<file path="src/rtl/apb_timer_pkg.sv">
// Shared definitions for the APB down-counting timer.
// Register offsets (PADDR[4:2]), CTRL bit indices, width defaults.
package apb_timer_pkg;

  localparam int PRESCALE_W_DEF = 16;
  localparam int CNT_W_DEF      = 32;

  localparam logic [2:0] OFF_CTRL  = 3'd0;
  localparam logic [2:0] OFF_PRESC = 3'd1;
  localparam logic [2:0] OFF_LOAD  = 3'd2;
  localparam logic [2:0] OFF_COUNT = 3'd3;
  localparam logic [2:0] OFF_STAT  = 3'd4;

  localparam int CTRL_EN     = 0;
  localparam int CTRL_AUTO   = 1;
  localparam int CTRL_IRQ_EN = 2;

  function automatic logic is_mapped(input logic [2:0] off);
    return off <= OFF_STAT;
  endfunction

endpackage

</file>
<file path="src/rtl/apb_timer_prescaler.sv">
// Prescaler: pcnt counts 0..presc while en, pulses tick at the top.
// Ports: HCLK, HRESETN, en, presc, clr (restart) -> tick.
module apb_timer_prescaler
  import apb_timer_pkg::*;
#(
  parameter int PRESCALE_W = PRESCALE_W_DEF
) (
  input  logic                  HCLK,
  input  logic                  HRESETN,
  input  logic                  en,
  input  logic [PRESCALE_W-1:0] presc,
  input  logic                  clr,
  output logic                  tick
);

  logic [PRESCALE_W-1:0] pcnt;

  assign tick = en && (pcnt == presc);

  // A compare miss after a PRESC shrink wraps pcnt naturally.
  always_ff @(posedge HCLK or negedge HRESETN) begin
    if (!HRESETN) begin
      pcnt <= '0;
    end else if (clr || !en || tick) begin
      pcnt <= '0;
    end else begin
      pcnt <= pcnt + 1'b1;
    end
  end

endmodule

</file>
<file path="src/rtl/apb_timer.sv">
// APB slave 32-bit down-counting timer with prescaler and level IRQ.
// Ports: HCLK/HRESETN, APB (PSEL..PSLVERR), TIMER_IRQ.
module apb_timer
  import apb_timer_pkg::*;
#(
  parameter int PRESCALE_W = PRESCALE_W_DEF,
  parameter int CNT_W      = CNT_W_DEF
) (
  input  logic        HCLK,
  input  logic        HRESETN,
  input  logic        PSEL,
  input  logic        PENABLE,
  input  logic        PWRITE,
  input  logic [31:0] PADDR,
  input  logic [31:0] PWDATA,
  output logic [31:0] PRDATA,
  output logic        PREADY,
  output logic        PSLVERR,
  output logic        TIMER_IRQ
);

  logic [2:0]            ctrl;
  logic [2:0]            ctrl_nxt;
  logic [PRESCALE_W-1:0] presc;
  logic [CNT_W-1:0]      load;
  logic [CNT_W-1:0]      count;
  logic                  exp_flag;

  logic [2:0]  idx;
  logic        mapped;
  logic        wr;
  logic        wr_ctrl;
  logic        wr_presc;
  logic        wr_load;
  logic        wr_stat;
  logic        tick;
  logic        expire;
  logic [31:0] rdata;
  logic        unused_addr;

  assign idx         = PADDR[4:2];
  assign mapped      = is_mapped(idx);
  assign unused_addr = ^{PADDR[31:5], PADDR[1:0]};

  assign wr       = PSEL && PENABLE && PWRITE;
  assign wr_ctrl  = wr && (idx == OFF_CTRL);
  assign wr_presc = wr && (idx == OFF_PRESC);
  assign wr_load  = wr && (idx == OFF_LOAD);
  assign wr_stat  = wr && (idx == OFF_STAT);

  apb_timer_prescaler #(
    .PRESCALE_W(PRESCALE_W)
  ) u_presc (
    .HCLK   (HCLK),
    .HRESETN(HRESETN),
    .en     (ctrl[CTRL_EN]),
    .presc  (presc),
    .clr    (wr_load),
    .tick   (tick)
  );

  // A LOAD write overrides whatever the tick would have done.
  assign expire = tick && (count == '0) && !wr_load;

  always_comb begin
    ctrl_nxt = ctrl;
    if (wr_ctrl) begin
      ctrl_nxt = PWDATA[2:0];
    end
    if (expire && !ctrl[CTRL_AUTO]) begin
      ctrl_nxt[CTRL_EN] = 1'b0;
    end
  end

  always_ff @(posedge HCLK or negedge HRESETN) begin
    if (!HRESETN) begin
      ctrl  <= '0;
      presc <= '0;
      load  <= '0;
    end else begin
      ctrl <= ctrl_nxt;
      if (wr_presc) begin
        presc <= PWDATA[PRESCALE_W-1:0];
      end
      if (wr_load) begin
        load <= PWDATA[CNT_W-1:0];
      end
    end
  end

  always_ff @(posedge HCLK or negedge HRESETN) begin
    if (!HRESETN) begin
      count <= '0;
    end else if (wr_load) begin
      count <= PWDATA[CNT_W-1:0];
    end else if (expire) begin
      if (ctrl[CTRL_AUTO]) begin
        count <= load;
      end
    end else if (tick) begin
      count <= count - 1'b1;
    end
  end

  // Expiry set beats a simultaneous W1C.
  always_ff @(posedge HCLK or negedge HRESETN) begin
    if (!HRESETN) begin
      exp_flag <= 1'b0;
    end else if (expire) begin
      exp_flag <= 1'b1;
    end else if (wr_stat && PWDATA[0]) begin
      exp_flag <= 1'b0;
    end
  end

  always_ff @(posedge HCLK or negedge HRESETN) begin
    if (!HRESETN) begin
      TIMER_IRQ <= 1'b0;
    end else begin
      TIMER_IRQ <= exp_flag && ctrl[CTRL_IRQ_EN];
    end
  end

  always_comb begin
    rdata = '0;
    unique case (idx)
      OFF_CTRL:  rdata[2:0]            = ctrl;
      OFF_PRESC: rdata[PRESCALE_W-1:0] = presc;
      OFF_LOAD:  rdata[CNT_W-1:0]      = load;
      OFF_COUNT: rdata[CNT_W-1:0]      = count;
      OFF_STAT:  rdata[0]              = exp_flag;
      default:   rdata                 = '0;
    endcase
  end

  assign PRDATA  = (PSEL && !PWRITE) ? rdata : '0;
  assign PSLVERR = PSEL && PENABLE && !mapped;
  assign PREADY  = 1'b1;

endmodule

</file>
<file path="config.mk">
export PLATFORM = asap7
export DESIGN_NAME = apb_timer
export DESIGN_NICKNAME = d
export VERILOG_FILES = /design/src/rtl/apb_timer_pkg.sv /design/src/rtl/apb_timer_prescaler.sv /design/src/rtl/apb_timer.sv
export SDC_FILE = /design/constraint.sdc
export NUM_CORES = 1
export LEC_CHECK = 0
export BUFFER_PORTS_ARGS = -buffer_cell BUFx4_ASAP7_75t_R
export CORE_MARGIN = 1
export CORE_UTILIZATION = 59
export CORNER = TC
export DETAILED_ROUTE_END_ITERATION = 12
export PLACE_DENSITY = 0.92
export SYNTH_ARGS = -nofsm -noshare
export SYNTH_HDL_FRONTEND = slang
export SYNTH_SLANG_ARGS = --single-unit
</file>
<file path="constraint.sdc">
# times in ps, capacitances in fF
create_clock -name HCLK -period 585 [get_ports HCLK]
set_input_delay 175.5 -clock HCLK [delete_from_list [all_inputs] [get_ports HCLK]]
set_output_delay 175.5 -clock HCLK [all_outputs]
set_load 1 [all_outputs]
</file>
Yosys cells after proc, flatten, opt, wreduce, memory -nomap -nowiden
Cells that the tools add are included.
Word-level totals
  bits in registers: 101
  bits of input ports: 69
  output and inout port bits: 35
  logic and storage cells: 58
Operators by class
  $add $sub $neg: 2
  magnitude comparators: 1
  eq/ne operators: 6
  multiplexer cells: 14
  reduce and logical (&&, ||, !) cells: 27
Operator list (count)
  two-way mux 32 bit: 5
  case mux 13 bit (3 select lines): 1
  logical NOT 32 bit: 1
  case mux 16 bit (2 select lines): 1
  subtractor 32 x 1 -> 32 bit (second input constant): 1
  adder 16 x 1 -> 16 bit (second input constant): 1
  == test 16 bit: 1
  two-way mux 16 bit: 1
  logical AND 1 bit: 14
  case mux 2 bit (4 select lines): 1
  == test 3 x 2 -> 1 bit (second input constant): 2
  logical NOT 1 bit: 5
  case mux 1 bit (5 select lines): 1
  two-way mux 1 bit: 4
  nonzero test 2 bit: 2
  == test 3 x 1 -> 1 bit (second input constant): 1
  == test 3 bit (second input constant): 1
  <= comparator 3 bit (second input constant): 1
  logical NOT 3 bit: 1
  inequality test 3 x 2 -> 1 bit (second input constant): 1
  nonzero test 3 bit: 1
  logical OR 1 bit: 2
  AND reduction 2 bit: 1

Depth between registers and ports, before layout
Gate-level depths: netlist of run 1.
  depth in word-level cells: 7
  depth in mapped cells: 9
  gate-level depth less buffers: 7

Hierarchy
A second synthesis of run 1 with hierarchy kept.
Unflattened totals
  cells, all modules: 717
  area, all modules: 97.190 um^2
Modules (own cells, without submodules)
  apb_timer: instances 1, cells an instance 630, area each 83.296 um^2, seq. area each 32.222 um^2
  apb_timer_prescaler: instances 1, cells an instance 87, area each 13.895 um^2, seq. area each 6.065 um^2

Worst setup path before layout of run 1
OpenSTA, ideal clock, no wires.
  kind: in2out
  from: in PADDR[3]
  to: out PRDATA[1]
  arrival: 373.6 ps
  data required time: 409.5 ps
  path slack: 35.9 ps
  stages on the path: 6
  cell sequence: BUFx2 > INVx1 > NAND2x1 > OA222x2 > OA22x2 > NOR2x1
On the way
  word-level cells in the longest chain between the ends: 3
  elaborated cells between the ends (all ways): 6
RTL lines
  start: declaration: line apb_timer.sv:14  | input logic [31:0] PADDR,
  == test 3 x 2 -> 1 bit, or another cell as far along: line apb_timer.sv:126  | unique case (idx)
  case mux 2 bit (4 select lines) *: line apb_timer.sv:126
  two-way mux 32 bit *: line apb_timer.sv:136  | assign PRDATA = (PSEL && !PWRITE) ? rdata : '0;
  end: declaration: line apb_timer.sv:16  | output logic [31:0] PRDATA,
Mark *: on every way between the ends. The rest lies on a longest branch, timed or not.

Worst setup path after layout of run 1
  from: in PADDR[2]
  to: out PRDATA[10]
On the way
  word-level cells in the longest chain between the ends: 3
  elaborated cells between the ends (all ways): 5
RTL lines (line)
  == test 3 x 2 -> 1 bit or == test 3 x 1 -> 1 bit (tied branches): apb_timer.sv:126
  case mux 13 bit (3 select lines) *: apb_timer.sv:126
  two-way mux 32 bit *: apb_timer.sv:136
Marked as above.

==> impl_metrics.py, run 1 <==
metrics = {
    "status": {
        "outcome": "finished clean",
    },
    "detailed_routing": {
        "drc": 0,
        "ant_nets": 0,
        "route.m4.wl_um": 257,
        "wl_m2_um": 696,
        "highest_layer": "M5",
        "vias_per_cell": 7.78,
        "wl_per_cell_um": 2.18,
        "route.m3.wl_um": 1030,
        "wl_um": 2070,
        "drt_iter0_drc": 304,
        "firstDrtPassIters": 4,
        "vias": 7379,
    },
    "yosys": {
        "synth_top_flop_cell": "DFFASRHQNx1",
        "synthDominantCellAreaShare_pct": 39.0,
        "yosys.area.top_type": "DFFASRHQNx1",
        "syn_area_per_cell_um2": 0.140,
        "synth.most_common_cell": "DFFASRHQNx1",
        "yosysSeqAreaShare_pct": 39.0,
        "synth_area_leaders": "DFFASRHQNx1, NAND2x1, OA21x2",
        "ys_ff_latch": 101,
        "netlist_top_cells_count": "DFFASRHQNx1, NAND2x1, OA21x2",
        "syn_area_um2": 98.2,
        "synth.distinct_cells": 36,
        "synthCells": 700,
        "yosysWarnings": 1,
        "synthArstFlopShare_pct": 100,
    },
    "global_route": {
        "grt_pass1_vias": 6591,
        "grt_first_pass_wirelength_um": 3290,
        "gr-usage-all-layers_pct": 11.3,
        "grt_max_degree": 102,
        "overflow": 0,
    },
    "worst_setup_path": {
        "cp_slowest_cell": "BUFx3",
        "worst-setup-path-type": "input pin to output port",
        "worst_path_largest_cell_delay_ps": 48,
        "path_delay_family": "buffers and inverters",
        "worst-path-buf-inv": 3,
        "path_cells": "BUFx4, BUFx3, NAND2x1, OA211x2, OA21x2, BUFx4",
        "regToRegStartpoint": "count[0]",
        "critical_path_required_ps": 410,
        "rrSetupSlack_ps": 137,
        "reg2reg_depth": 8,
        "critPathMaxFanout": 20,
        "startpoint_type": "input pin",
        "critical_path_arrival_ps": 375,
        "endpoint_kind": "output port",
        "r2r_end": "count[13]",
        "crit_top_cell": "BUFx4",
    },
    "layout": {
        "num-nets-final": 919,
        "final_cells": 949,
        "utilization_pct": 68.9,
        "layout-drive-gt1-share_pct": 34.3,
        "n_fill_cell": 813,
        "postLayoutCellArea_um2": 112,
        "syn_to_final_growth_pct": 14.5,
        "diodes": 0,
    },
    "floorplan": {
        "die_w_um": 14.9,
        "initial_core_util_pct": 60.2,
        "io_pins": 104,
        "die_y_um": 14.9,
        "dieArea_um2": 222,
        "core-area_um2": 163,
        "row_count": 47,
    },
    "sta": {
        "slew_headroom_pct": 14.9,
        "grt_setup_unrepaired": "false",
        "setup_viol": 0,
        "fin_crit_sh_pct": 94.1,
        "finalHoldViolations": 0,
        "finalMaxSlewViolations": 0,
        "worst_pin_slew_ps": 272,
        "period_needed_ps": 550,
        "fmax_mhz": 1820,
        "fin_tns_setup_ps": 0,
        "fin_worst_skew_ps": 5.95,
    },
    "pwr": {
        "p_int_mw": 0.330,
        "leakage_nw": 90.8,
        "p_per_area_mw_per_mm2": 4390,
        "power_frac_seq_pct": 49.2,
        "ir_drop_uv": 1400,
        "swShare_pct": 33.0,
        "p_clk_share_pct": 24.9,
        "p_sw_mw": 0.163,
        "power_frac_comb_pct": 25.9,
        "total_power_mw": 0.493,
    },
    "clock_tree": {
        "cts_tree": "done",
        "cts-root-buf": "BUFx4",
        "cts_buffer_depth": 2,
        "clk_pin_slew_ps": 31,
        "numCtsBuffers": 9,
        "cts.sinks": 101,
        "cts_htree_levels": 3,
        "cts_setup_buffers": 0,
        "cts_resized": 0,
        "postCtsHoldBufs": 0,
        "insertion_delay_ps": 69,
    },
    "placed_design": {
        "dpl_cell_area_um2": 111,
        "place.gp.congestion": 0.569,
        "numPortBuffers": 73,
        "dpl.hpwl_um": 1500,
        "dp.cells": 933,
    },
    "hold_path": {
        "holdCritPathClass": "flip-flop to flip-flop",
        "min_from": "exp_flag",
        "min_path_cells": 1,
        "holdPathEnd": "TIMER_IRQ",
    },
    "job": {
        "drv_cap": 0,
    },
}
-- cells by family (layout without fill, tap and decap cells) --
group / count (synthesis) / after routing / share of synthesized area, %
buffers and inverters: 95 / 149 / 5.75
and+or+nand+nor: 262 / 262 / 24.5
xor gates and xnor gates: 35 / 35 / 5.72
other: 1 / 102 / 0.0446
AOI/OAI and AO/OA: 206 / 206 / 25.0
DFF: 101 / 101 / 39.0
-- cell usage in the layout (no fill, tap or decap), types with 2 or more instances in the layout --
master       count
TIEHIx1        102
DFFASRHQNx1    101
BUFx4           82
NAND2x1         80
OA21x2          55
AND3x1          49
INVx1           47
AO21x1          45
NOR2x1          40
AND2x2          29
OA211x2         27
XNOR2x2         25
AND4x1          20
OA22x2          19
OAI21x1         17
OR3x1           13
OA31x2          11
XOR2x2          10
BUFx3           10
AND5x1           9
OR2x2            8
AOI21x1          8
OAI22x1          7
OR4x1            7
AOI22x1          6
OA222x2          4
BUFx10           4
AO22x1           3
NAND3x1          3
INVx3            3
NOR3x1           2
BUFx6f           2
-- state kept, by name, indices dropped and copies added (netlist names) --
register      count
exp_flag          1
TIMER_IRQ         1
presc            16
load             32
u_presc.pcnt     16
count            32
ctrl              3
-- power by group through the flow --
| stage | combinational, mW | sequential, mW | clock, mW |
|---|---|---|---|
| 2_1_floorplan | 0.107 | 0.239 | 0 |
| 3_3_place_gp | 0.125 | 0.247 | 0 |
| 3_5_place_dp | 0.127 | 0.248 | 0 |
| 4_1_cts | 0.127 | 0.242 | 0.123 |
| 5_1_grt | 0.133 | 0.244 | 0.129 |
| 6_report | 0.128 | 0.243 | 0.123 |
-- final cells by class --
class | instances | area, um^2 | share of cell area [%]
clock buffer | 12 | 1.53 | 1.36
clock inverter | 4 | 0.321 | 0.285
inverter | 47 | 2.06 | 1.83
multi-input combinational | 503 | 54.2 | 48.2
sequential | 101 | 38.3 | 34.1
tap | 94 | 2.74 | 2.44
tie | 102 | 4.46 | 3.97
timing repair buffer | 86 | 8.82 | 7.85
-- worst max path at each step --
| stage | start | endpoint | slack (ps) | cells after the start |
|---|---|---|---|---|
| final | PADDR[2] | PRDATA[10] | 35 | 6 |
| after global routing | PADDR[2] | PRDATA[30] | 35 | 6 |
| after CTS | PADDR[2] | PRDATA[30] | 42 | 6 |
| after detailed placement | PADDR[2] | count[30] | 41 | 8 |
| after global placement | PADDR[2] | PRDATA[30] | 43 | 6 |
| after floorplan | PADDR[3] | PRDATA[1] | 36 | 6 |
-- metrics by stage --
step	hold slack [ps]	setup WS [ps]
6_report	58.0	34.7
3_3_place_gp	59.3	42.7
4_1_cts	59.3	42.2
3_5_place_dp	60.5	40.9
2_1_floorplan	57.3	35.9
5_1_grt	60.5	34.8
-- per-layer routing --
metal	GRT usage, %	vias up
M4	1.87	81
M6	0	0
M1	-	2655
M3	22.4	651
M5	4.11	0
M7	0	-
M2	27.2	3992
Power figures use the tool's default switching activity.
==> run 2: changes to the inputs <==
==> constraint.sdc (replaced) <==
# times in ps, capacitances in fF
create_clock -name HCLK -period 585 [get_ports HCLK]
set_input_delay 29.25 -clock HCLK [delete_from_list [all_inputs] [get_ports HCLK]]
set_output_delay 29.25 -clock HCLK [all_outputs]
set_load 1 [all_outputs]
==> impl_metrics.py, run 2 (synthesis results as in run 1) <==
metrics = {
    "status": {
        "outcome": "finished clean",
    },
    "worst_setup_path": {
        "worst-setup-path-type": "flip-flop to flip-flop",
        "endpoint": "u_presc.pcnt[15]",
        "rrSetupSlack_ps": 160,
        "critical_path_required_ps": 635,
        "critical_path_arrival_ps": 475,
        "regToRegStartpoint": "u_presc.pcnt[1]",
        "startpoint_type": "flip-flop",
        "r2r_end": "u_presc.pcnt[15]",
        "critPathMaxFanout": 5,
        "crit_start": "u_presc.pcnt[1]",
        "reg2reg_depth": 7,
        "endpoint_kind": "flip-flop",
    },
    "detailed_routing": {
        "ant_nets": 0,
        "firstDrtPassIters": 4,
        "wl_um": 2100,
        "drc": 0,
        "vias_per_cell": 7.60,
        "wl_per_cell_um": 2.14,
        "vias": 7437,
        "drt_iter0_drc": 223,
    },
    "floorplan": {
        "die_w_um": 14.9,
        "row_count": 47,
        "initial_core_util_pct": 60.2,
        "dieArea_um2": 222,
        "core-area_um2": 163,
        "io_pins": 104,
        "die_y_um": 14.9,
    },
    "sta": {
        "finalMaxSlewViolations": 0,
        "fin_ws_ps": 160,
        "setup_viol": 0,
        "worst_pin_slew_ps": 212,
        "grt_setup_unrepaired": "false",
        "whs_ps": 3.89,
        "slew_headroom_pct": 33.9,
        "finalHoldViolations": 0,
        "fin_worst_skew_ps": 4.98,
        "fin_tns_setup_ps": 0,
        "period_needed_ps": 425,
        "fmax_mhz": 2350,
        "fin_crit_sh_pct": 72.6,
    },
    "global_route": {
        "grt_first_pass_wirelength_um": 3320,
        "gr-usage-all-layers_pct": 11.6,
        "grt_pass1_vias": 6621,
        "grtUsagem4_pct": 2.24,
        "grt_max_degree": 72,
        "grtUsagem2_pct": 27.7,
        "grtUsagem3_pct": 23.3,
        "overflow": 0,
        "grt_busiest_layer": "M2",
    },
    "pwr": {
        "total_power_mw": 0.495,
        "p_per_area_mw_per_mm2": 4330,
        "ir_drop_uv": 1470,
        "leakage_nw": 91.9,
    },
    "layout": {
        "final_common_cell": "TIEHIx1",
        "final_cell_mix": "TIEHIx1, DFFASRHQNx1, BUFx4",
        "diodes": 0,
        "layout-drive-gt1-share_pct": 36.4,
        "syn_to_final_growth_pct": 16.4,
        "num-nets-final": 948,
        "utilization_pct": 70.1,
        "largestRegisters": "count: 32 flops, load: 32 flops",
    },
    "job": {
        "drv_cap": 0,
    },
    "clock_tree": {
        "cts_tree": "done",
        "cts_resized": 0,
        "clk_pin_slew_ps": 29,
        "cts-root-buf": "BUFx4",
        "cts_buffer_depth": 2,
        "numCtsBuffers": 9,
        "insertion_delay_ps": 68,
        "cts_htree_levels": 3,
        "cts.sinks": 101,
    },
    "hold_path": {
        "holdCritPathClass": "input pin to flip-flop",
        "min_from": "PWDATA[25]",
    },
    "placed_design": {
        "place.gp.congestion": 0.575,
        "dpl_worst_slack_ps": 168,
        "numPortBuffers": 73,
        "dpl.hpwl_um": 1490,
    },
}
run 2: area by class of cell:
type | count | area, um^2
well taps | 94 | 2.74
tie cells | 102 | 4.46
repair buffers | 115 | 10.7
fillers | 819 | 48.8
flip-flops and latches | 101 | 38.3
clock buffers | 14 | 1.72
multi-input cells | 503 | 54.2
inverters | 47 | 2.06
clock inverters | 2 | 0.160
run 2: timing repair:
item,in CTS,in global routing
endpoints found under the hold margin,87,6
setup endpoints to repair,0,0
setup buffers,0,0
hold buffers,28,6
run 2: power by group:
| group | switching [mW] | internal (mW) |
|---|---|---|
| logic | 0.0582 | 0.0734 |
| clock network | 0.0655 | 0.0552 |
| registers | 0.0357 | 0.207 |
run 2: worst min path at each step:
stage          slack, ps                to  cells after the start
2_1_floorplan          8         TIMER_IRQ                      0
3_3_place_gp          55  u_presc.pcnt[10]                      1
3_5_place_dp          55          presc[7]                      1
4_1_cts                2          load[26]                      3
5_1_grt              0.2          load[19]                      3
6_report               4          load[25]                      3
run 2: worst max-delay path, stage by stage, from the launching register on:
cell and delay, ps:
DFFASRHQNx1 84, OR5x1 71, OR4x1 55, OR3x1 48
OR4x1 54, OR3x1 38, XOR2x2 37, AND2x4 18
run 2: per-layer routing:
layer	up-vias	wire length, um
M7	-	0
M6	0	3
M4	64	249
M1	2713	-
M5	2	62
M2	4055	709
M3	603	1070
run 2: stage by stage:
step                      cell area [um^2]  std cells
after floorplan                        103        801
after CTS                              114        972
after global placement                 110        928
final                                  114        978
after global routing                   114        978
after detailed placement               110        928
==> run 3: changes to the inputs <==
Clock period 585 ps to 425 ps, I/O delays scaled along.
==> impl_metrics.py, run 3 (synthesis results as in run 1) <==
metrics = {
    "clock_tree": {
        "cts-root-buf": "BUFx4",
        "clk_pin_slew_ps": 29,
        "cts_buffer_depth": 2,
        "numCtsBuffers": 9,
        "cts_htree_levels": 3,
        "cts_resized": 0,
        "cts_tree": "done",
        "cts.sinks": 101,
        "cts_setup_buffers": 0,
        "insertion_delay_ps": 67,
    },
    "placed_design": {
        "numPortBuffers": 73,
        "dp.cells": 947,
        "dpl.hpwl_um": 1560,
        "place.gp.congestion": 0.572,
        "dpl_worst_slack_ps": 28.7,
    },
    "worst_setup_path": {
        "rrSetupSlack_ps": 16,
        "critical_path_arrival_ps": 471,
        "regToRegStartpoint": "count[8]",
        "critPathMaxFanout": 15,
        "worst-setup-path-type": "flip-flop to flip-flop",
        "endpoint_kind": "flip-flop",
        "reg2reg_depth": 7,
        "critical_path_required_ps": 487,
        "r2r_end": "count[19]",
        "startpoint_type": "flip-flop",
    },
    "sta": {
        "worst_pin_slew_ps": 296,
        "finalHoldViolations": 0,
        "fin_ws_ps": 15.5,
        "grt_setup_unrepaired": "false",
        "fin_crit_sh_pct": 96.3,
        "fmax_mhz": 2440,
        "slew_headroom_pct": 7.56,
        "fin_tns_setup_ps": 0,
        "setup_viol": 0,
        "fin_worst_skew_ps": 4.63,
        "finalMaxSlewViolations": 0,
        "period_needed_ps": 409,
    },
    "status": {
        "outcome": "finished clean",
    },
    "detailed_routing": {
        "ant_nets": 0,
        "wl_um": 2240,
        "route.m3.wl_um": 1140,
        "vias_per_cell": 7.57,
        "vias": 7754,
        "firstDrtPassIters": 4,
        "drt_iter0_drc": 250,
        "wl_m2_um": 720,
        "drc": 0,
        "wl_per_cell_um": 2.19,
        "route.m4.wl_um": 287,
        "highest_layer": "M7",
    },
    "hold_path": {
        "holdPathEnd": "count[18]",
        "min_path_cells": 4,
        "holdCritPathClass": "input pin to flip-flop",
        "min_from": "PWDATA[18]",
    },
    "global_route": {
        "overflow": 0,
        "grt_max_degree": 102,
        "grt_first_pass_wirelength_um": 3570,
        "grt_pass1_vias": 7190,
        "gr-usage-all-layers_pct": 12.3,
    },
    "layout": {
        "final_cell_mix": "TIEHIx1, DFFASRHQNx1, BUFx4",
        "largestRegisters": "count: 32 flops, load: 32 flops",
        "layout-drive-gt1-share_pct": 39.6,
        "final_cells": 1024,
        "final_common_cell": "TIEHIx1",
        "diodes": 0,
        "syn_to_final_growth_pct": 20.0,
        "num-nets-final": 995,
    },
    "pwr": {
        "p_sw_mw": 0.224,
        "p_int_mw": 0.452,
        "p_per_area_mw_per_mm2": 5730,
        "power_frac_comb_pct": 29.7,
        "p_clk_share_pct": 21.8,
        "total_power_mw": 0.675,
        "swShare_pct": 33.1,
        "leakage_nw": 97.0,
        "ir_drop_uv": 3350,
        "power_frac_seq_pct": 48.5,
    },
    "floorplan": {
        "die_y_um": 14.9,
        "die_w_um": 14.9,
        "initial_core_util_pct": 60.2,
        "dieArea_um2": 222,
        "core-area_um2": 163,
        "row_count": 47,
        "io_pins": 104,
    },
    "job": {
        "drv_cap": 0,
    },
}
[run 3: cell types whose count changed in the layout (fill, tap and decap cells not counted)]
cell / before / now
BUFx8: 3 / 1
BUFx2: 35 / 66
INVx3: 1 / 0
BUFx3: 7 / 23
BUFx10: 1 / 0
BUFx6f: 1 / 4
[run 3: layout make-up]
cell class	count	area [um^2]
tie	102	4.46
fill	774	45.3
sequential	101	38.3
inverter	47	2.06
clock inverter	1	0.0875
tap	94	2.74
timing repair buffer	162	14.6
multi-input combinational	503	54.2
clock buffer	14	1.39
[run 3: worst max-delay path by stage]
stage,start,end
after global placement,count[8],count[19]
after CTS,count[8],count[19]
after detailed placement,count[8],count[2]
final,count[8],count[19]
after floorplan,u_presc.pcnt[1],u_presc.pcnt[15]
after global routing,count[8],count[19]
[run 3: worst max-delay path, cell delays in order (launching register included)]
cell and delay [ps]:
DFFASRHQNx1 76, AND4x1 48, AND4x1 49, AND3x1 43, AND2x2 52, NAND2x1 54, OA211x2 53, OA31x2 24
[run 3: metal layers]
metal  GRT usage (%)  vias to the layer above
M1                 -                     2806
M2              28.6                     4178
M3              24.8                      666
M4              2.64                       92
M5              3.78                        8
M6            0.0854                        4
M7             0.255                        -
[run 3: power by group through the flow]
stage	clock, mW	sequential (mW)	combinational, mW
finish	0.147	0.328	0.201
global route	0.154	0.330	0.209
CTS	0.146	0.326	0.198
detailed placement	0	0.334	0.188
global placement	0	0.333	0.184
floorplan	0	0.329	0.147
[run 3: what timing repair did]
item | 4_1_cts | 5_1_grt
endpoints found under the setup margin | 0 | 0
hold buffers | 59 | 3
endpoints found under the hold margin | 55 | 5
[run 3: stage by stage]
stage | instance area, um^2 | hold WS (ps) | util [%]
finish | 118 | 2.89 | 72.2
global route | 118 | 0.130 | 72.2
CTS | 118 | 0.191 | 72.1
detailed placement | 112 | 54.3 | 68.5
global placement | 112 | 54.2 | 68.5
floorplan | 103 | 0.0873 | -
